The PDK used here is IHP SG13G2 with a modified .lib file: the timing, capacitance and power values were changed, while the .lef, .gds and wire RC files are unchanged. All results below are for the modified .lib, and differ from what the original PDK gives.

[src/rtl/i2c_rcv_buffer.sv]
// i2c_rcv_buffer: first-word-fall-through receive FIFO behind the I2C master.
// Each accepted byte is queued with its E2PROM address. The buffer also keeps a
// sticky overflow flag and a saturating count of master error events.
// Build option: define RCV_ADDR_TAG_EN to store {address, data} (16-bit entries).
// Without it, only the data byte is stored and o_Rd_Data is 8 bits wide.
// DEPTH must be 2, 4, 8 or 16, so the pointers wrap naturally at their width.
module i2c_rcv_buffer #(
    parameter int DEPTH     = 8,
    parameter int ERR_CNT_W = 8
) (
    input  logic                 o_clk10MHz,
    input  logic                 i_RST_n,
    input  logic [7:0]           i_Rcv_Data,
    input  logic [7:0]           i_Rcv_Addr,
    input  logic                 i_Rcv_Stb,
    input  logic                 i_Err_Flag,
    input  logic                 i_Flush,
`ifdef RCV_ADDR_TAG_EN
    output logic [15:0]          o_Rd_Data,
`else
    output logic [7:0]           o_Rd_Data,
`endif
    output logic                 o_Rd_Valid,
    input  logic                 i_Rd_Ready,
    output logic [4:0]           o_Count,
    output logic                 o_Full,
    output logic                 o_Empty,
    output logic                 o_Overflow,
    output logic [ERR_CNT_W-1:0] o_Err_Cnt
);

`ifdef RCV_ADDR_TAG_EN
    localparam int ENTRY_W = 16;
`else
    localparam int ENTRY_W = 8;
`endif
    localparam int         AW      = $clog2(DEPTH);
    localparam logic [4:0] DEPTH_C = 5'(DEPTH);

    logic [ENTRY_W-1:0]   mem_q [DEPTH];
    logic [AW-1:0]        wrPtr_q, wrPtr_d;
    logic [AW-1:0]        rdPtr_q, rdPtr_d;
    logic [4:0]           count_q, count_d;
    logic                 overflow_q, overflow_d;
    logic [ERR_CNT_W-1:0] errCnt_q, errCnt_d;
    logic                 errPrev_q;
    logic                 run_q;

    logic [ENTRY_W-1:0]   entry;
    logic                 full;
    logic                 empty;
    logic                 push;
    logic                 pop;
    logic                 drop;
    logic                 errEvent;

`ifdef RCV_ADDR_TAG_EN
    assign entry = {i_Rcv_Addr, i_Rcv_Data};
`else
    logic unusedAddr;
    assign unusedAddr = ^i_Rcv_Addr;
    assign entry      = i_Rcv_Data;
`endif

    // run_q stays low on the edge that releases reset, so that edge does no push or pop
    assign full     = (count_q == DEPTH_C);
    assign empty    = (count_q == 5'd0);
    assign pop      = run_q & ~empty & i_Rd_Ready;
    assign push     = run_q & i_Rcv_Stb & ~i_Err_Flag & (~full | pop);
    assign drop     = run_q & i_Rcv_Stb & ~i_Err_Flag & full & ~pop;
    assign errEvent = i_Err_Flag & ~errPrev_q;

    // Next-state logic: flush wins over push, pop and error counting
    always_comb begin
        wrPtr_d    = wrPtr_q;
        rdPtr_d    = rdPtr_q;
        count_d    = count_q;
        overflow_d = overflow_q;
        errCnt_d   = errCnt_q;
        if (i_Flush) begin
            wrPtr_d    = '0;
            rdPtr_d    = '0;
            count_d    = 5'd0;
            overflow_d = 1'b0;
            errCnt_d   = '0;
        end else begin
            if (push) begin
                wrPtr_d = wrPtr_q + AW'(1);
            end
            if (pop) begin
                rdPtr_d = rdPtr_q + AW'(1);
            end
            if (push && !pop) begin
                count_d = count_q + 5'd1;
            end else if (pop && !push) begin
                count_d = count_q - 5'd1;
            end
            if (drop) begin
                overflow_d = 1'b1;
            end
            if (errEvent && (errCnt_q != '1)) begin
                errCnt_d = errCnt_q + ERR_CNT_W'(1);
            end
        end
    end

    // Control state register with asynchronous active-low reset
    always_ff @(posedge o_clk10MHz or negedge i_RST_n) begin
        if (!i_RST_n) begin
            wrPtr_q    <= '0;
            rdPtr_q    <= '0;
            count_q    <= 5'd0;
            overflow_q <= 1'b0;
            errCnt_q   <= '0;
            errPrev_q  <= 1'b0;
            run_q      <= 1'b0;
        end else begin
            wrPtr_q    <= wrPtr_d;
            rdPtr_q    <= rdPtr_d;
            count_q    <= count_d;
            overflow_q <= overflow_d;
            errCnt_q   <= errCnt_d;
            errPrev_q  <= i_Err_Flag;
            run_q      <= 1'b1;
        end
    end

    // Storage array is written on an accepted push and is never reset
    always_ff @(posedge o_clk10MHz) begin
        if (push && !i_Flush) begin
            mem_q[wrPtr_q] <= entry;
        end
    end

    assign o_Rd_Data  = mem_q[rdPtr_q];
    assign o_Rd_Valid = ~empty;
    assign o_Count    = count_q;
    assign o_Full     = full;
    assign o_Empty    = empty;
    assign o_Overflow = overflow_q;
    assign o_Err_Cnt  = errCnt_q;

endmodule

[config.mk]
export PLATFORM = ihp-sg13g2
export DESIGN_NAME = i2c_rcv_buffer
export DESIGN_NICKNAME = d
export VERILOG_FILES = /design/src/rtl/i2c_rcv_buffer.sv
export SDC_FILE = /design/constraint.sdc
export NUM_CORES = 1
export LEC_CHECK = 0
export BUFFER_PORTS_ARGS = -buffer_cell sg13g2_buf_2
export CAP_MARGIN = 10
export CORE_ASPECT_RATIO = 0.75
export CORE_MARGIN = 24
export CORE_UTILIZATION = 30
export CTS_BUF_LIST = sg13g2_buf_16
export CTS_CLUSTER_SIZE = 8
export DETAILED_ROUTE_END_ITERATION = 7
export GPL_TIMING_DRIVEN = 0
export LIB_FILES = /design/modified/sg13g2_stdcell_typ_1p20V_25C.lib
export SLEW_MARGIN = 5
export SYNTH_ARGS = -nofsm -noshare
export SYNTH_HDL_FRONTEND = slang
export SYNTH_SLANG_ARGS = --single-unit
[constraint.sdc]
create_clock -name o_clk10MHz -period 2.9 [get_ports o_clk10MHz]
set_clock_uncertainty 0.15 [all_clocks]
set_input_delay 0.29 -clock o_clk10MHz [delete_from_list [all_inputs] [get_ports o_clk10MHz]]
set_output_delay 0.29 -clock o_clk10MHz [all_outputs]
set_load 0.02 [all_outputs]
[ihp-sg13g2_excerpts/config.mk]
# Excerpt of ihp-sg13g2/config.mk
# A value set with ?= is a default, which the design's own settings replace.
export DONT_USE_CELLS += \
sg13g2_lgcp_1 \
sg13g2_sighold \
sg13g2_slgcp_1 \
sg13g2_dfrbp_2
export CORE_MARGIN ?= 17.5
export PLACE_DENSITY ?= 0.65
export MIN_ROUTING_LAYER    ?= Metal2
export MAX_ROUTING_LAYER    ?= Metal5
[ihp-sg13g2_excerpts/tech.lef]
# Excerpt of ihp-sg13g2/lef/sg13g2_tech.lef
LAYER Metal1
  TYPE ROUTING ;
  DIRECTION HORIZONTAL ;
  PITCH 0.42 ;
  WIDTH 0.16 ;
END Metal1
LAYER Metal2
  TYPE ROUTING ;
  DIRECTION VERTICAL ;
  PITCH 0.48 ;
  WIDTH 0.20 ;
END Metal2
LAYER Metal3
  TYPE ROUTING ;
  DIRECTION HORIZONTAL ;
  PITCH 0.42 ;
  WIDTH 0.20 ;
END Metal3
LAYER Metal4
  TYPE ROUTING ;
  DIRECTION VERTICAL ;
  PITCH 0.48 ;
  WIDTH 0.20 ;
END Metal4
LAYER Metal5
  TYPE ROUTING ;
  DIRECTION HORIZONTAL ;
  PITCH 0.42 ;
  WIDTH 0.20 ;
END Metal5
# Excerpt of ihp-sg13g2/lef/sg13g2_stdcell.lef
SITE CoreSite
  CLASS CORE ;
  SIZE 0.48 BY 3.78 ;
END CoreSite
[ihp-sg13g2_excerpts/setRC.tcl]
# Excerpt of ihp-sg13g2/setRC.tcl
# Resistance in kohm and capacitance in pF, per um of wire. Final timing uses extracted values instead.
set_layer_rc -layer Metal2 -resistance 2.53519E-03 -capacitance 1.69121E-04
set_layer_rc -layer Metal3 -resistance 1.54329E-03 -capacitance 1.82832E-04
set_layer_rc -layer Metal4 -resistance 6.31424E-04 -capacitance 1.66454E-04
set_layer_rc -layer Metal5 -resistance 6.84051E-04 -capacitance 8.57431E-05
set_wire_rc -signal -resistance 2.07259E-03 -capacitance 1.73072E-04
set_wire_rc -clock -resistance 2.48603E-03 -capacitance 1.44812E-04
[ihp-sg13g2_excerpts/modified/cells.lib]
/* Modified .lib (not the original IHP SG13G2 values) */
/* An excerpt, not the whole library; the values are the modified ones that the flow read. It holds,
   for a selection of cell families, the type with the most instances after synthesis of the first
   run. It also covers part of the worst setup path after layout of the first run. Delay tables are
   given for some arcs of that path, cut to the rows and columns near its slews and loads. Where
   several tables fit an arc's edges, the slowest sets its delay; tables that set no delay on this
   path are left out. Further tables are examples, with their first few index points only.
   Everything else is left out. */
/* /design/modified/sg13g2_stdcell_typ_1p20V_25C.lib (modified) */
library (sg13g2_stdcell_typ_1p20V_25C) {
  delay_model : table_lookup;
  capacitive_load_unit (1,pf);
  leakage_power_unit : "1pW";
  time_unit : "1ns";
  voltage_unit : "1V";
  input_threshold_pct_fall : 50;
  input_threshold_pct_rise : 50;
  nom_voltage : 1.2;
  output_threshold_pct_fall : 50;
  output_threshold_pct_rise : 50;
  slew_lower_threshold_pct_fall : 20;
  slew_lower_threshold_pct_rise : 20;
  slew_upper_threshold_pct_fall : 80;
  slew_upper_threshold_pct_rise : 80;
  power_lut_template (POWER_7x7ds1) {
    variable_1 : input_transition_time;
    variable_2 : total_output_net_capacitance;
  }
  lu_table_template (TIMING_DELAY_7x7ds1) {
    variable_1 : input_net_transition;
    variable_2 : total_output_net_capacitance;
  }
  power_lut_template (passive_POWER_7x1ds1) {
    variable_1 : input_transition_time;
  }
  cell (sg13g2_a21oi_1) {
    area : 9.072;
    cell_leakage_power : 92.7264;
    pin (Y) {
      direction : "output";
      function : "!((A1*A2)+B1)";
      timing () {
        related_pin : "A1";
        timing_sense : negative_unate;
        timing_type : combinational;
        cell_rise (TIMING_DELAY_7x7ds1) {
          index_1 ("0.0186, 0.0966, 0.174");
          index_2 ("0.001, 0.0234");
          values ( \
            "0.0802164, 0.305582", \
            "0.124228, 0.361087", \
            "0.14832, 0.407753" \
          );
        }
      }
    }
    pin (A1) {
      direction : "input";
      capacitance : 0.00316462;
    }
    pin (A2) {
      direction : "input";
      capacitance : 0.00320196;
    }
    pin (B1) {
      direction : "input";
      capacitance : 0.0030222;
    }
  }
  cell (sg13g2_and2_1) {
    area : 9.072;
    cell_leakage_power : 115.592;
    pin (X) {
      direction : "output";
      function : "(A*B)";
      timing () {
        related_pin : "B";
        timing_sense : positive_unate;
        timing_type : combinational;
        cell_fall (TIMING_DELAY_7x7ds1) {
          index_1 ("0.0186, 0.0966");
          index_2 ("0.001, 0.0234, 0.039");
          values ( \
            "0.0694326, 0.1333, 0.17291", \
            "0.110023, 0.175169, 0.214942" \
          );
        }
      }
    }
    pin (A) {
      direction : "input";
      capacitance : 0.00249171;
    }
    pin (B) {
      direction : "input";
      capacitance : 0.0024854;
    }
  }
  cell (sg13g2_buf_1) {
    area : 7.2576;
    cell_leakage_power : 156.65;
    pin (X) {
      direction : "output";
      function : "A";
    }
    pin (A) {
      direction : "input";
      capacitance : 0.00285187;
    }
  }
  cell (sg13g2_buf_4) {
    area : 14.5152;
    pin (X) {
      direction : "output";
      function : "A";
      timing () {
        related_pin : "A";
        timing_sense : positive_unate;
        timing_type : combinational;
        cell_fall (TIMING_DELAY_7x7ds1) {
          index_1 ("0.0186, 0.0966");
          index_2 ("0.001, 0.0936");
          values ( \
            "0.0774313, 0.157041", \
            "0.123808, 0.204668" \
          );
        }
      }
    }
    pin (A) {
      direction : "input";
      capacitance : 0.00466471;
    }
  }
  cell (sg13g2_dfrbpq_1) {
    area : 48.9888;
    cell_leakage_power : 581.988;
    pin (Q) {
      direction : "output";
      function : "IQ";
    }
    pin (CLK) {
      direction : "input";
      capacitance : 0.00276968;
      internal_power () {
        rise_power (passive_POWER_7x1ds1) {
          index_1 ("0.0186, 0.0966, 0.174");
          values ( \
            "0.0202156, 0.0195087, 0.019557" \
          );
        }
      }
    }
    pin (D) {
      direction : "input";
      capacitance : 0.00141962;
    }
    pin (RESET_B) {
      direction : "input";
      capacitance : 0.00508666;
    }
    ff (IQ,IQN) {
      clear : "RESET_B'";
      clocked_on : "CLK";
      next_state : "D";
    }
  }
  cell (sg13g2_dfrbpq_2) {
    area : 50.8032;
    pin (Q) {
      direction : "output";
      function : "IQ";
      timing () {
        related_pin : "CLK";
        timing_sense : non_unate;
        timing_type : rising_edge;
        cell_fall (TIMING_DELAY_7x7ds1) {
          index_1 ("0.0186, 0.0966");
          index_2 ("0.001, 0.0468");
          values ( \
            "0.266874, 0.36667", \
            "0.326997, 0.426678" \
          );
        }
      }
    }
    pin (CLK) {
      direction : "input";
      capacitance : 0.00277906;
    }
    pin (D) {
      direction : "input";
      capacitance : 0.00142328;
    }
    pin (RESET_B) {
      direction : "input";
      capacitance : 0.00513072;
    }
    ff (IQ,IQN) {
      clear : "RESET_B'";
      clocked_on : "CLK";
      next_state : "D";
    }
  }
  cell (sg13g2_inv_1) {
    area : 5.4432;
    cell_leakage_power : 49.7725;
    pin (Y) {
      direction : "output";
      function : "!(A)";
      timing () {
        related_pin : "A";
        timing_sense : negative_unate;
        timing_type : combinational;
        cell_rise (TIMING_DELAY_7x7ds1) {
          index_1 ("0.0186, 0.0966, 0.174");
          index_2 ("0.001, 0.0234, 0.039");
          values ( \
            "0.0298188, 0.123101, 0.185799", \
            "0.0577584, 0.1847, 0.249896", \
            "0.071716, 0.233493, 0.306294" \
          );
        }
      }
    }
    pin (A) {
      direction : "input";
      capacitance : 0.00387106;
    }
  }
  cell (sg13g2_mux2_1) {
    area : 18.144;
    cell_leakage_power : 295.607;
    pin (X) {
      direction : "output";
      function : "(!S*A0)+(S*A1)";
      timing () {
        related_pin : "S";
        timing_sense : negative_unate;
        timing_type : combinational;
        when : "(A0 * !A1)";
        cell_fall (TIMING_DELAY_7x7ds1) {
          index_1 ("0.0966, 0.174, 0.3294");
          index_2 ("0.001, 0.0234, 0.039");
          values ( \
            "0.197791, 0.273697, 0.315383", \
            "0.222256, 0.298026, 0.339884", \
            "0.257349, 0.333227, 0.37497" \
          );
        }
      }
      internal_power () {
        related_pin : "S";
        rise_power (POWER_7x7ds1) {
          index_1 ("0.0186, 0.0966, 0.174");
          index_2 ("0.001, 0.0234");
          values ( \
            "0.0118906, 0.0123892", \
            "0.0117709, 0.0122442", \
            "0.01173, 0.0121106" \
          );
        }
      }
    }
    pin (A0) {
      direction : "input";
      capacitance : 0.00275274;
    }
    pin (A1) {
      direction : "input";
      capacitance : 0.00285576;
    }
    pin (S) {
      direction : "input";
      capacitance : 0.00499981;
    }
  }
  cell (sg13g2_nand3_1) {
    area : 9.072;
    cell_leakage_power : 64.5168;
    pin (Y) {
      direction : "output";
      function : "!(A*B*C)";
    }
    pin (A) {
      direction : "input";
      capacitance : 0.00270698;
    }
    pin (B) {
      direction : "input";
      capacitance : 0.00282892;
    }
    pin (C) {
      direction : "input";
      capacitance : 0.00280042;
    }
  }
  cell (sg13g2_nand4_1) {
    area : 10.8864;
    pin (Y) {
      direction : "output";
      function : "!(A*B*C*D)";
      timing () {
        related_pin : "A";
        timing_sense : negative_unate;
        timing_type : combinational;
        cell_rise (TIMING_DELAY_7x7ds1) {
          index_1 ("0.0966, 0.174");
          index_2 ("0.001, 0.0234");
          values ( \
            "0.109253, 0.278716", \
            "0.135349, 0.350447" \
          );
        }
      }
    }
    pin (A) {
      direction : "input";
      capacitance : 0.00269877;
    }
    pin (B) {
      direction : "input";
      capacitance : 0.00282972;
    }
    pin (C) {
      direction : "input";
      capacitance : 0.00284733;
    }
    pin (D) {
      direction : "input";
      capacitance : 0.00281938;
    }
  }
  cell (sg13g2_nor2_1) {
    area : 7.2576;
    cell_leakage_power : 93.7036;
    pin (Y) {
      direction : "output";
      function : "!(A+B)";
      internal_power () {
        related_pin : "B";
        rise_power (POWER_7x7ds1) {
          index_1 ("0.0186, 0.0966");
          index_2 ("0.001, 0.0234");
          values ( \
            "0.00337084, 0.00400132", \
            "0.00324495, 0.00361909" \
          );
        }
      }
    }
    pin (A) {
      direction : "input";
      capacitance : 0.00343597;
    }
    pin (B) {
      direction : "input";
      capacitance : 0.00329854;
    }
  }
  cell (sg13g2_nor4_2) {
    area : 21.7728;
    pin (Y) {
      direction : "output";
      function : "!(A+B+C+D)";
      timing () {
        related_pin : "C";
        timing_sense : negative_unate;
        timing_type : combinational;
        cell_rise (TIMING_DELAY_7x7ds1) {
          index_1 ("0.0966, 0.174");
          index_2 ("0.001, 0.0468");
          values ( \
            "0.23033, 0.785258", \
            "0.26216, 0.833834" \
          );
        }
      }
    }
    pin (A) {
      direction : "input";
      capacitance : 0.00650753;
    }
    pin (B) {
      direction : "input";
      capacitance : 0.00646039;
    }
    pin (C) {
      direction : "input";
      capacitance : 0.00640943;
    }
    pin (D) {
      direction : "input";
      capacitance : 0.00625339;
    }
  }
  cell (sg13g2_o21ai_1) {
    area : 9.072;
    cell_leakage_power : 148.169;
    pin (Y) {
      direction : "output";
      function : "!((A1+A2)*B1)";
      timing () {
        related_pin : "A1";
        timing_sense : negative_unate;
        timing_type : combinational;
        cell_rise (TIMING_DELAY_7x7ds1) {
          index_1 ("0.0186, 0.0966");
          index_2 ("0.001, 0.0234");
          values ( \
            "0.102936, 0.344386", \
            "0.146836, 0.394289" \
          );
        }
      }
    }
    pin (A1) {
      direction : "input";
      capacitance : 0.00360756;
    }
    pin (A2) {
      direction : "input";
      capacitance : 0.00357444;
    }
    pin (B1) {
      direction : "input";
      capacitance : 0.0034343;
    }
  }
  cell (sg13g2_or4_1) {
    area : 14.5152;
    cell_leakage_power : 145.208;
    pin (X) {
      direction : "output";
      function : "(A+B+C+D)";
      timing () {
        related_pin : "A";
        timing_sense : positive_unate;
        timing_type : combinational;
        cell_rise (TIMING_DELAY_7x7ds1) {
          index_1 ("0.0186, 0.0966, 0.174");
          index_2 ("0.001, 0.0234, 0.039");
          values ( \
            "0.075656, 0.153654, 0.203141", \
            "0.123906, 0.201732, 0.251236", \
            "0.157247, 0.236457, 0.28578" \
          );
        }
      }
    }
    pin (A) {
      direction : "input";
      capacitance : 0.00238082;
    }
    pin (B) {
      direction : "input";
      capacitance : 0.00229738;
    }
    pin (C) {
      direction : "input";
      capacitance : 0.00226724;
    }
    pin (D) {
      direction : "input";
      capacitance : 0.00219171;
    }
  }
  cell (sg13g2_tiehi) {
    area : 7.2576;
    cell_leakage_power : 43.5496;
    pin (L_HI) {
      direction : "output";
      function : "1";
    }
  }
  cell (sg13g2_xor2_1) {
    area : 14.5152;
    cell_leakage_power : 133.068;
    pin (X) {
      direction : "output";
      function : "(A^B)";
      timing () {
        related_pin : "A";
        timing_sense : non_unate;
        timing_type : combinational;
        cell_rise (TIMING_DELAY_7x7ds1) {
          index_1 ("0.0186, 0.0966");
          index_2 ("0.001, 0.0234");
          values ( \
            "0.0845657, 0.27456", \
            "0.125769, 0.322224" \
          );
        }
      }
    }
    pin (A) {
      direction : "input";
      capacitance : 0.00626234;
    }
    pin (B) {
      direction : "input";
      capacitance : 0.00559781;
    }
  }
}
Results with the modified .lib:
# Word level (Yosys, flattened, before mapping)
# Memory sizes are Yosys's and may differ from the RTL's.
# Cells that the tools add are included.
[word_totals]
register_bits = 22
ram_bits = 64
n_memories = 1
word_cells = 55
[mem_list]
columns = ["name", "depth", "word_bits", "read_ports", "rd_clocked_by_memory_dff", "write_ports", "line_no", "text"]
rows = [
  ["mem_q", 8, 8, 1, 0, 1, "40", "logic [ENTRY_W-1:0] mem_q [DEPTH];"],
]
[op_classes]
n_reduce_logical = 13
muxes = 13
n_bitwise = 14
n_eq_ne = 2
n_addsub = 5
[op_table]
columns = ["operator", "n"]
rows = [
  ["2-to-1 mux 8 bit", 2],
  ["2-to-1 mux 5 bit", 3],
  ["2-to-1 mux 3 bit", 4],
  ["adder 8 x 1 -> 8 bit (second input constant)", 1],
  ["bitwise AND 1 bit", 8],
  ["inequality test 8 bit (second input constant)", 1],
  ["nonzero test 2 bit", 4],
  ["adder 3 x 1 -> 3 bit (second input constant)", 2],
  ["adder 5 x 1 -> 5 bit (second input constant)", 1],
  ["equality test 5 x 4 -> 1 bit (second input constant)", 1],
  ["logical NOT 5 bit", 1],
  ["NOT 1 bit", 5],
  ["subtractor 5 x 1 -> 5 bit (second input constant)", 1],
  ["logical AND 1 bit", 4],
  ["2-to-1 mux 1 bit", 4],
  ["logical NOT 1 bit", 3],
  ["nonzero test 3 bit", 1],
  ["OR 1 bit", 1],
]

# Longest topological paths before layout
# Gate-level depths: netlist of the first run.
[logic_depth]
depth_word = 11
mapped_depth = 8

# Worst setup path after synthesis of the first run
# OpenSTA, ideal clock, no wires.
[synth_path]
kind = "reg2reg"
from = "reg count_q[0], in the netlist o_Count[0]"
to = "mem mem_q[3][2]"
setup_slack_ns = 0.372
t_arrival_ns = 2.181
setup_ns = 0.198
path_stages_with_launch = 8
path_buffers = 2
cell_sequence = "dfrbpq_1 nor4_2 nand3_1 and2_1 buf_4 nand4_1 buf_4 mux2_1"
[synth_via]
elab_chain_cells = 9
word_cells_on_any_way = 11
classes_between = "eq/ne (1); mux (2); bitwise (6); reduce/logical (2)"
[synth_lines]
columns = ["element", "line_no", "text"]
rows = [
  ["from (decl)", "43", "logic [4:0] count_q, count_d;"],
  ["from (signal assigned)", "120", "count_q <= count_d;"],
  ["logical NOT 5 bit", "67", "assign empty = (count_q == 5'd0);"],
  ["NOT 1 bit", "68", "assign pop = run_q & ~empty & i_Rd_Ready;"],
  ["bitwise AND 1 bit (2 in series)", "68", ""],
  ["OR 1 bit *", "69", "assign push = run_q & i_Rcv_Stb & ~i_Err_Flag & (~full | pop);"],
  ["bitwise AND 1 bit *", "69", ""],
  ["logical AND 1 bit *", "130", "if (push && !i_Flush) begin"],
  ["2-to-1 mux 1 bit *", "130", ""],
  ["2-to-1 mux 1 bit (not written as such) *", "131", "mem_q[wrPtr_q] <= entry;"],
  ["to (decl)", "40", ""],
]
# Mark *: on every way between the ends. The rest lies on a longest branch, timed or not.

# Worst setup path in the final report of the first run
[layout_path]
from = "reg count_q[0], in the netlist o_Count[0]"
to = "mem mem_q[3][6]"
# The elaborated chain is that of the path after synthesis.

# Use of the excerpt's cells after synthesis of the first run
[synth_cell_usage]
columns = ["cell", "n", "area_um2"]
rows = [
  ["dfrbpq_1", 86, 4213.0],
  ["mux2_1", 76, 1378.9],
  ["nor2_1", 20, 145.2],
  ["nand3_1", 11, 99.8],
  ["a21oi_1", 8, 72.6],
  ["buf_1", 8, 58.1],
  ["inv_1", 8, 43.5],
  ["buf_4", 7, 101.6],
  ["nand4_1", 7, 76.2],
  ["xor2_1", 6, 87.1],
  ["and2_1", 6, 54.4],
  ["o21ai_1", 4, 36.3],
  ["nor4_2", 1, 21.8],
  ["or4_1", 1, 14.5],
  ["tiehi", 1, 7.3],
  ["types not in the excerpt (16)", 55, 1030.5],
  ["total", 305, 7440.8],
]

# Worst setup path after layout of the first run, arc by arc
# Extracted parasitics: loads include the wires, and delays are computed at the effective capacitance, not at the whole load.
[layout_launch]
kind = "reg2reg"
launch_clock_arrival_ns = 0.3014
[layout_path_arcs]
columns = ["cell", "pins", "edge_in_out", "input_wire_delay_ns", "input_transition_ns", "fanout", "load_pF", "cell_delay_ns", "t_out_ns"]
rows = [
  ["dfrbpq_2", "CLK->Q", "rise->fall", 0.0000, 0.0327, 8, 0.0426, 0.3682, 0.6696],
  ["nor4_2", "C->Y", "fall->rise", 0.0004, 0.1246, 2, 0.0107, 0.3609, 1.0308],
  ["nand3_1", "B->Y", "rise->fall", 0.0001, 0.3119, 1, 0.0035, 0.2866, 1.3175],
  ["buf_1", "A->X", "fall->fall", 0.0000, 0.1911, 2, 0.0095, 0.1619, 1.4794],
  ["and2_1", "B->X", "fall->fall", 0.0001, 0.0531, 1, 0.0086, 0.1093, 1.5889],
  ["buf_4", "A->X", "fall->fall", 0.0001, 0.0434, 3, 0.0132, 0.1026, 1.6916],
  ["buf_1", "A->X", "fall->fall", 0.0001, 0.0317, 8, 0.0331, 0.1677, 1.8595],
  ["nand4_1", "A->Y", "fall->rise", 0.0002, 0.1338, 1, 0.0064, 0.1681, 2.0277],
  ["buf_4", "A->X", "rise->rise", 0.0001, 0.1588, 2, 0.0190, 0.1879, 2.2157],
  ["buf_4", "A->X", "rise->rise", 0.0002, 0.0513, 8, 0.0707, 0.1782, 2.3941],
  ["mux2_1", "S->X", "rise->fall", 0.0045, 0.1061, 1, 0.0049, 0.2141, 2.6127],
]
[layout_capture]
t_arrival_ns = 2.6128
required_ns = 2.8578
setup_slack_ns = 0.2450

Results with the modified .lib:
==> metrics.md, run 1 <==
| Metric | Value |
|---|---|
| Total via count after detailed routing | 2623 |
| DRC violation total after the first TritonRoute iteration | 153 |
| Startpoint of the lowest-slack hold path | i_Err_Flag |
| Total grt overflow | 0 |
| Drt pass-1 iters | 4 |
| Global-route wire length before repair | 20.52 mm |
| Violated checks | fanout limit |
| Status | complete, but fails checks |
| Yosys warning total | 1 |
| P_leak | 792.0 nW |
| Fraction of power consumed by combinational cells | 0.119 |
| Total of buffers placed on input and output ports | 38 |
| Count of clock tree sinks | 86 |
| N_diodes | 0 |
| Maximum capacitance violations | 0 |
| Detail-routed via count per cell | 5.803 |
| Source-to-sink clock delay at the later pin of the worst-skew pair | 0.30 ns |
| Overall power of the completed layout | 5.733 mW |
| Starting Density | 0.3100 |
| Hold crit path type | in2reg |
| Cell types with the highest counts after synthesis | sg13g2_dfrbpq_1 (86), sg13g2_mux2_1 (76), sg13g2_nor2_1 (20) |
| Unrepaired setup endpoints after global routing | no |
| Clock transition time at the flip-flop clock pins of the worst setup and hold paths | 0.03 ns |
| Cell type of the slowest stage on the worst timing path | sg13g2_dfrbpq_2 |
| Total of flip-flops plus latches after synthesis | 86 |
| Startpoint of the worst-slack reg-to-reg timing path | o_Count[0] |
| Final Worst Setup Slack | 0.2450 ns |
| Mean instance size in the synthesized netlist | 24.40 um^2 |
| Hold Worst Slack | 0.02506 ns |
| Final setup violation count | 0 |
| Cells traversed along the worst timing path | nor4_2, nand3_1, buf_1, and2_1, buf_4, buf_1, nand4_1, buf_4, buf_4, mux2_1 |
| Fraction of the core area covered by cells at the end of the flow | 0.3844 |
| Estimated wirelength of the detail-placed design | 9.774 mm |
| FILL cells | 1434 |
| CP max FO | 8 |
| Worst hold path stage count | 1 |
| Switching share of power | 0.1282 |
| Cell taking the most area after synthesis | sg13g2_dfrbpq_1 |
| Tightest Pin Transition | 0.4233 ns |
| R2r endpoint | mem_q[3][6] |
| Power density normalized to cell area | 621.4 nW/um^2 |
| CTS Buf Count | 17 |
| Wire per inst | 29.28 um |
| Num tapcells | 0 |
| Die Footprint | 42380 um^2 |
| Required @ worst endpoint | 2.86 ns |
| Clk Tree Root Cell | sg13g2_buf_16 |
| Aggregate routed wire length | 13.23 mm |
| Number of core rows | 35 |
| Maximum number of pins on one net before global-route repair | 17 |
| Part of the power in registers | 0.560 |
| Design internal power | 4.997 mW |
| Net switching power | 735.2 uW |
| Synth area leaders | sg13g2_dfrbpq_1 (57%), sg13g2_mux2_1 (19%), sg13g2_mux4_1 (8.2%) |
| Number of standard cells after synthesis | 305 |
| Clock network power share | 0.321 |
| Synth cell types | 31 |
| Placement-stage worst setup slack | -0.5162 ns |
| Final count of pins violating max slew | 0 |
| Post-detailed-route count of antenna-violating nets | 0 |
| Share of the synthesized area in the top cell type | 0.5662 |
| Initial antenna violation count | 0 |
| Worst reg-to-reg setup slack | 0.24 ns |
| Overall die width | 229.9 um |
| Syn Std Cell Area | 7441 um^2 |
| Number of cell instances on the worst register-to-register path | 10 |
| Final hold viol count | 0 |
| Die height | 184.4 um |
| Sequential cell area fraction in the yosys report | 0.5662 |
| Final period utilization | 0.9155 |
| Worst path arrival time | 2.61 ns |
| Hold-fix buffers at CTS | 0 |
| Routability congestion estimate from global placement | 0.4484 |
| DRC violations left | 0 |
| I/O pin count | 47 |
| Clock tree from TritonCTS | done |
| Kind of start point of the critical path | register |
| Kind of capture point of the worst setup path | register |
| Cell with the most instances after synthesis | sg13g2_dfrbpq_1 |
| Category of the critical setup timing path | reg2reg |
| End of the worst hold path | errPrev_q |
| Max-fanout violation count | 1 |
| Maximum ir drop on the vdd rail | 0.004763 V |
| Maximum clock frequency | 376.6 MHz |
| Minimum clock period after layout | 2.655 ns |
| Core region area | 24000 um^2 |
| Aggregate global-route resource usage | 0.04455 |
| Max Root-Sink Buffers | 2 |
| Vias in the first global route | 2856 |
| Headroom to the max-slew limit | 0.8312 |
| CTS H-tree depth | 4 |
| Number of nets in the final layout | 466 |
| Share of cells above drive strength 1 | 0.1615 |
| Top cell by count, worst path | sg13g2_buf_4 |
| Delay of the slowest cell on the worst path | 0.37 ns |
| Leading register cell type out of synthesis | sg13g2_dfrbpq_1 |
| Growth of design area from synthesis to finish | 23.99% |
cell families (layout without fill, tap and decap cells):
group           Yosys count  count (layout)  share of synthesized area
xor+xnor                 11              11                    0.02146
mux                      92              92                     0.2673
compound gates           16              16                    0.02145
flops                    86              86                     0.5662
other cells               1              65                  0.0009754
buf+inv                  25             108                    0.02975
simple gates             74              74                    0.09290
worst max path at each step:
| stage | depth (start not counted) | slack (ns) | end | startpoint |
|---|---|---|---|---|
| after CTS | 10 | 0.07 | mem_q[3][6] | o_Count[1] |
| after detailed placement | 9 | -0.52 | mem_q[3][6] | o_Count[0] |
| final | 10 | 0.24 | mem_q[3][6] | o_Count[0] |
| after floorplan | 7 | 0.37 | mem_q[3][2] | o_Count[0] |
| after global placement | 7 | 0.05 | mem_q[1][0] | o_Count[0] |
| after global routing | 10 | 0.03 | o_Count[4] | o_Count[0] |
flip-flops by register name, indices dropped and copies added (netlist names):
register and cells:
mem_q 64, o_Err_Cnt 8, o_Count 5, rdPtr_q 3, wrPtr_q 3, errPrev_q 1
o_Overflow 1, run_q 1
area by class of cell:
cell class	count	area, um^2	area share
tie	65	471.7	0.05113
timing repair buffer	56	486.3	0.05270
clock inverter	10	54.43	0.005900
clock buffer	17	771.1	0.08358
multi-input combinational	193	2999	0.3251
inverter	8	43.55	0.004720
buffer	17	179.6	0.01947
sequential	86	4220	0.4574
critical path, delay by kind of cell, from the launching register on:
family | cells | cell delay (ns)
and+or+nand+nor | 4 | 0.93
DFF | 1 | 0.37
muxes | 1 | 0.21
buffers and inverters | 5 | 0.80
per-layer routing:
| metal | GRT usage | routed length, um | up-vias | share of wire |
|---|---|---|---|---|
| Metal1 | - | - | 1414 | - |
| Metal2 | 0.1057 | 6921 | 1177 | 0.52 |
| Metal3 | 0.07549 | 6181 | 32 | 0.47 |
| Metal4 | 0 | 129 | 0 | 0.0097 |
| Metal5 | 0 | 0 | - | 0 |
per-stage QoR:
stage,TNS (ns),cells,instance area [um^2]
final,0,452,9226
after global routing,0,452,9226
after CTS,0,448,9183
after detailed placement,-10.68,418,8330
after global placement,0,407,8250
after floorplan,0,369,7905
power by group through the flow:
stage / Clock [mW] / Combinational [mW] / Sequential [mW]
after floorplan: 0 / 0.427 / 3.24
after global placement: 0 / 0.630 / 3.24
after detailed placement: 0 / 0.650 / 3.24
after CTS: 1.86 / 0.664 / 3.21
after global routing: 1.91 / 0.736 / 3.22
final: 1.84 / 0.680 / 3.21
repair_timing:
item                       4_1_cts  5_1_grt
gates cloned                     0        0
setup buffers                    3        4
setup endpoints to repair       51       12
pin swaps                        2        4
gates resized for setup          3        5
cells in the final DEF, fill, tap and decap left out, types with 4 or more instances in the layout:
master	instances
sg13g2_xor2_1	6
sg13g2_dfrbpq_2	4
sg13g2_buf_4	8
sg13g2_buf_1	22
sg13g2_inv_1	18
sg13g2_nor2b_1	6
sg13g2_nor2_1	20
sg13g2_o21ai_1	4
sg13g2_buf_16	17
sg13g2_nand3_1	11
sg13g2_nor3_1	4
sg13g2_tiehi	65
sg13g2_buf_2	43
sg13g2_a21oi_1	8
sg13g2_nand4_1	7
sg13g2_xnor2_1	5
sg13g2_mux4_1	16
sg13g2_dfrbpq_1	82
sg13g2_mux2_1	76
sg13g2_nand2_1	6
sg13g2_and2_1	6
No activity file was read; power rests on OpenSTA's default activity.
==> run 2: changes to the inputs <==
--- a/config.mk
+++ b/config.mk
@@ -5,7 +5,7 @@
 export SDC_FILE = /design/constraint.sdc
 export NUM_CORES = 1
 export LEC_CHECK = 0
-export BUFFER_PORTS_ARGS = -buffer_cell sg13g2_buf_2
+export BUFFER_PORTS_ARGS = -buffer_cell sg13g2_buf_1
 export CAP_MARGIN = 10
 export CORE_ASPECT_RATIO = 0.75
 export CORE_MARGIN = 24
@@ -15,6 +15,7 @@
 export DETAILED_ROUTE_END_ITERATION = 7
 export GPL_TIMING_DRIVEN = 0
 export LIB_FILES = /design/modified/sg13g2_stdcell_typ_1p20V_25C.lib
+export PLACE_DENSITY = 0.47
 export SLEW_MARGIN = 5
 export SYNTH_ARGS = -nofsm -noshare
 export SYNTH_HDL_FRONTEND = slang
==> constraint.sdc (replaced) <==
create_clock -name o_clk10MHz -period 3.3 [get_ports o_clk10MHz]
set_clock_uncertainty 0.15 [all_clocks]
set_input_delay 0.33 -clock o_clk10MHz [delete_from_list [all_inputs] [get_ports o_clk10MHz]]
set_output_delay 0.33 -clock o_clk10MHz [all_outputs]
set_load 0.02 [all_outputs]
Results with the modified .lib:
==> run 2 against run 1 <==
Net effect:
- the run still ends with fanout limit unresolved
- critical path depth fell by 4
- power fell by 13%
- critical endpoint is now o_Rd_Data[5]
- combinational power fell by 22%
- sequential share of layout area rose by 0.54 points
- clock power fell by 11%
==> metrics.md, run 2 (synthesis results as in run 1) <==
| Metric | Value |
|---|---|
| Count of clock tree sinks | 86 (unchanged) |
| P_leak | 789.1 nW (-0.36%) |
| Switching share of power | 0.1290 (+0.0007638) |
| Status | complete, but fails checks |
| Number of nets in the final layout | 461 (-1.1%) |
| Clock transition time at the flip-flop clock pins of the worst setup and hold paths | 0.03 ns (about the same) |
| Most common library cell in the layout ignoring fill and taps | sg13g2_dfrbpq_1 |
| Hold crit path type | in2reg |
| Max Root-Sink Buffers | 2 (unchanged) |
| Power density normalized to cell area | 546.8 nW/um^2 (-12%) |
| Maximum capacitance violations | 0 (unchanged) |
| N_diodes | 0 (unchanged) |
| Vias in the first global route | 2883 (+0.95%) |
| Startpoint of the worst-slack reg-to-reg timing path | o_Count[1] |
| Maximum number of pins on one net before global-route repair | 17 (unchanged) |
| Kind of start point of the critical path | register |
| Num tapcells | 0 (unchanged) |
| Minimum clock period after layout | 2.960 ns |
| Drt pass-1 iters | 4 (unchanged) |
| Number of cell instances on the worst register-to-register path | 9 (-1) |
| Largest register FFs | 64 (unchanged) |
| Growth of design area from synthesis to finish | 22.34% |
| Maximum ir drop on the vdd rail | 0.003173 V (-33%) |
| Headroom to the max-slew limit | 0.7147 (-0.1165) |
| Worst path arrival time | 2.48 ns (-0.13 ns) |
| End of the worst hold path | errPrev_q |
| Initial antenna violation count | 0 (unchanged) |
| Worst hold path stage count | 1 (unchanged) |
| Die Footprint | 42380 um^2 (unchanged) |
| Aggregate routed wire length | 13.76 mm (+4.0%) |
| Post-detailed-route count of antenna-violating nets | 0 (unchanged) |
| Final hold viol count | 0 (unchanged) |
| R2r endpoint | mem_q[3][7] |
| Hold Worst Slack | 0.09619 ns (+0.07113 ns) |
| Number of core rows | 35 (unchanged) |
| Startpoint of the lowest-slack hold path | i_Err_Flag |
| Overall die width | 229.9 um (unchanged) |
| DRC violation total after the first TritonRoute iteration | 123 (-20%) |
| Net switching power | 642.0 uW (-13%) |
| Global-route wire length before repair | 21.23 mm (+3.4%) |
| Final count of pins violating max slew | 0 (unchanged) |
| Tightest Pin Transition | 0.7153 ns (+0.2920 ns) |
| Part of the power in registers | 0.566 (+0.006) |
| CP max FO | 8 (unchanged) |
| Required @ worst endpoint | 2.82 ns (-0.04 ns) |
| Final period utilization | 0.8970 |
| Filler-free cell count of the finished design | 447 (-1.1%) |
| Core region area | 24000 um^2 (unchanged) |
| Source-to-sink clock delay at the later pin of the worst-skew pair | 0.30 ns (about the same) |
| Share of cells above drive strength 1 | 0.06264 (-0.09886) |
| Fraction of power consumed by combinational cells | 0.107 (-0.012) |
| Clk Tree Root Cell | sg13g2_buf_16 |
| Kind of capture point of the worst setup path | output port |
| CTS Buf Count | 17 (unchanged) |
| DRC violations left | 0 (unchanged) |
| Die height | 184.4 um (unchanged) |
| Max-fanout violation count | 1 (unchanged) |
| Violated checks | fanout limit |
| Final-layout setup total negative slack | 0 ns (unchanged) |
| Estimated wirelength of the detail-placed design | 9.645 mm (-1.3%) |
| Total grt overflow | 0 (unchanged) |
| Most frequent cells in the layout | sg13g2_dfrbpq_1 (86), sg13g2_mux2_1 (76), sg13g2_tiehi (65) |
| Total via count after detailed routing | 2595 (-1.1%) |
| Post-Place Cells | 418 (unchanged) |
| Routability congestion estimate from global placement | 0.4417 (-1.5%) |
| Detail-routed via count per cell | 5.805 (about the same) |
| Wire per inst | 30.77 um (+5.1%) |
| Design internal power | 4.334 mW (-13%) |
| Aggregate global-route resource usage | 0.04654 (+0.001999) |
| CTS H-tree depth | 4 (unchanged) |
| Unrepaired setup endpoints after global routing | no |
| I/O pin count | 47 (unchanged) |
| Hold-fix buffers at CTS | 0 (unchanged) |
| Total of buffers placed on input and output ports | 38 (unchanged) |
| Top reg by flops | mem_q |
| Clock tree from TritonCTS | done |
| Clock network power share | 0.327 (+0.006) |
| Maximum clock frequency | 337.8 MHz |
| Worst reg-to-reg setup slack | 0.48 ns (+0.24 ns) |
| Starting Density | 0.3100 (unchanged) |
| Category of the critical setup timing path | reg2out |
| Final setup violation count | 0 (unchanged) |
run 2: area by class of cell:
type | count | area (um^2)
clock buffers | 17 | 771.1
multi-input cells | 193 | 2999
tie cells | 65 | 471.7
flip-flops and latches | 86 | 4213
inverters | 8 | 43.55
plain buffers | 17 | 177.8
fillers | 1457 | 14900
clock inverters | 10 | 54.43
repair buffers | 51 | 372.0
run 2: metal layers:
metal	global-route usage	vias up	wire length [um]
Metal3	0.08024	18	6652
Metal1	-	1409	-
Metal4	0	0	60
Metal2	0.1087	1168	7044
Metal5	0	-	0
run 2: per-stage QoR:
stage                     setup slack [ns]  utilization  area (um^2)  power [mW]
after floorplan                     0.7715            -         7905       3.219
after global placement              0.4150       0.3408         8181       3.370
after detailed placement           -0.1918       0.3441         8261       3.379
after CTS                           0.1482       0.3788         9094       5.011
after global routing                0.1187       0.3792         9103       5.103
final                               0.3399       0.3792         9103       4.977
run 2: worst max-delay path by stage:
stage                          start           end  slack [ns]  cells past startpoint
after floorplan           o_Count[0]   mem_q[3][2]        0.77                      7
after global placement    o_Count[0]   mem_q[1][3]        0.42                      7
after detailed placement  o_Count[0]   mem_q[3][7]       -0.19                      9
after CTS                 o_Count[1]   mem_q[3][7]        0.15                      9
after global routing      o_Count[1]   mem_q[3][0]        0.12                      9
final                     rdPtr_q[2]  o_Rd_Data[5]        0.34                      6
run 2: critical path, stage by stage (launching register included):
cell,delay (ns)
sg13g2_dfrbpq_1,0.28
sg13g2_buf_1,0.48
sg13g2_buf_1,0.32
sg13g2_buf_1,0.42
sg13g2_mux4_1,0.39
sg13g2_mux2_1,0.14
sg13g2_buf_1,0.15
run 2: power by group through the flow:
stage	clock network [mW]	logic [mW]	registers (mW)
CTS	1.65	0.542	2.82
detailed placement	0	0.533	2.85
global route	1.70	0.584	2.82
global placement	0	0.524	2.85
finish	1.63	0.531	2.82
floorplan	0	0.375	2.84
run 2: what timing repair did:
action	in CTS	in global routing
endpoints found under the hold margin	0	0
pin swaps	1	1
setup endpoints to repair	8	8
resized for setup	0	1
cloned	0	0
setup buffers	1	1
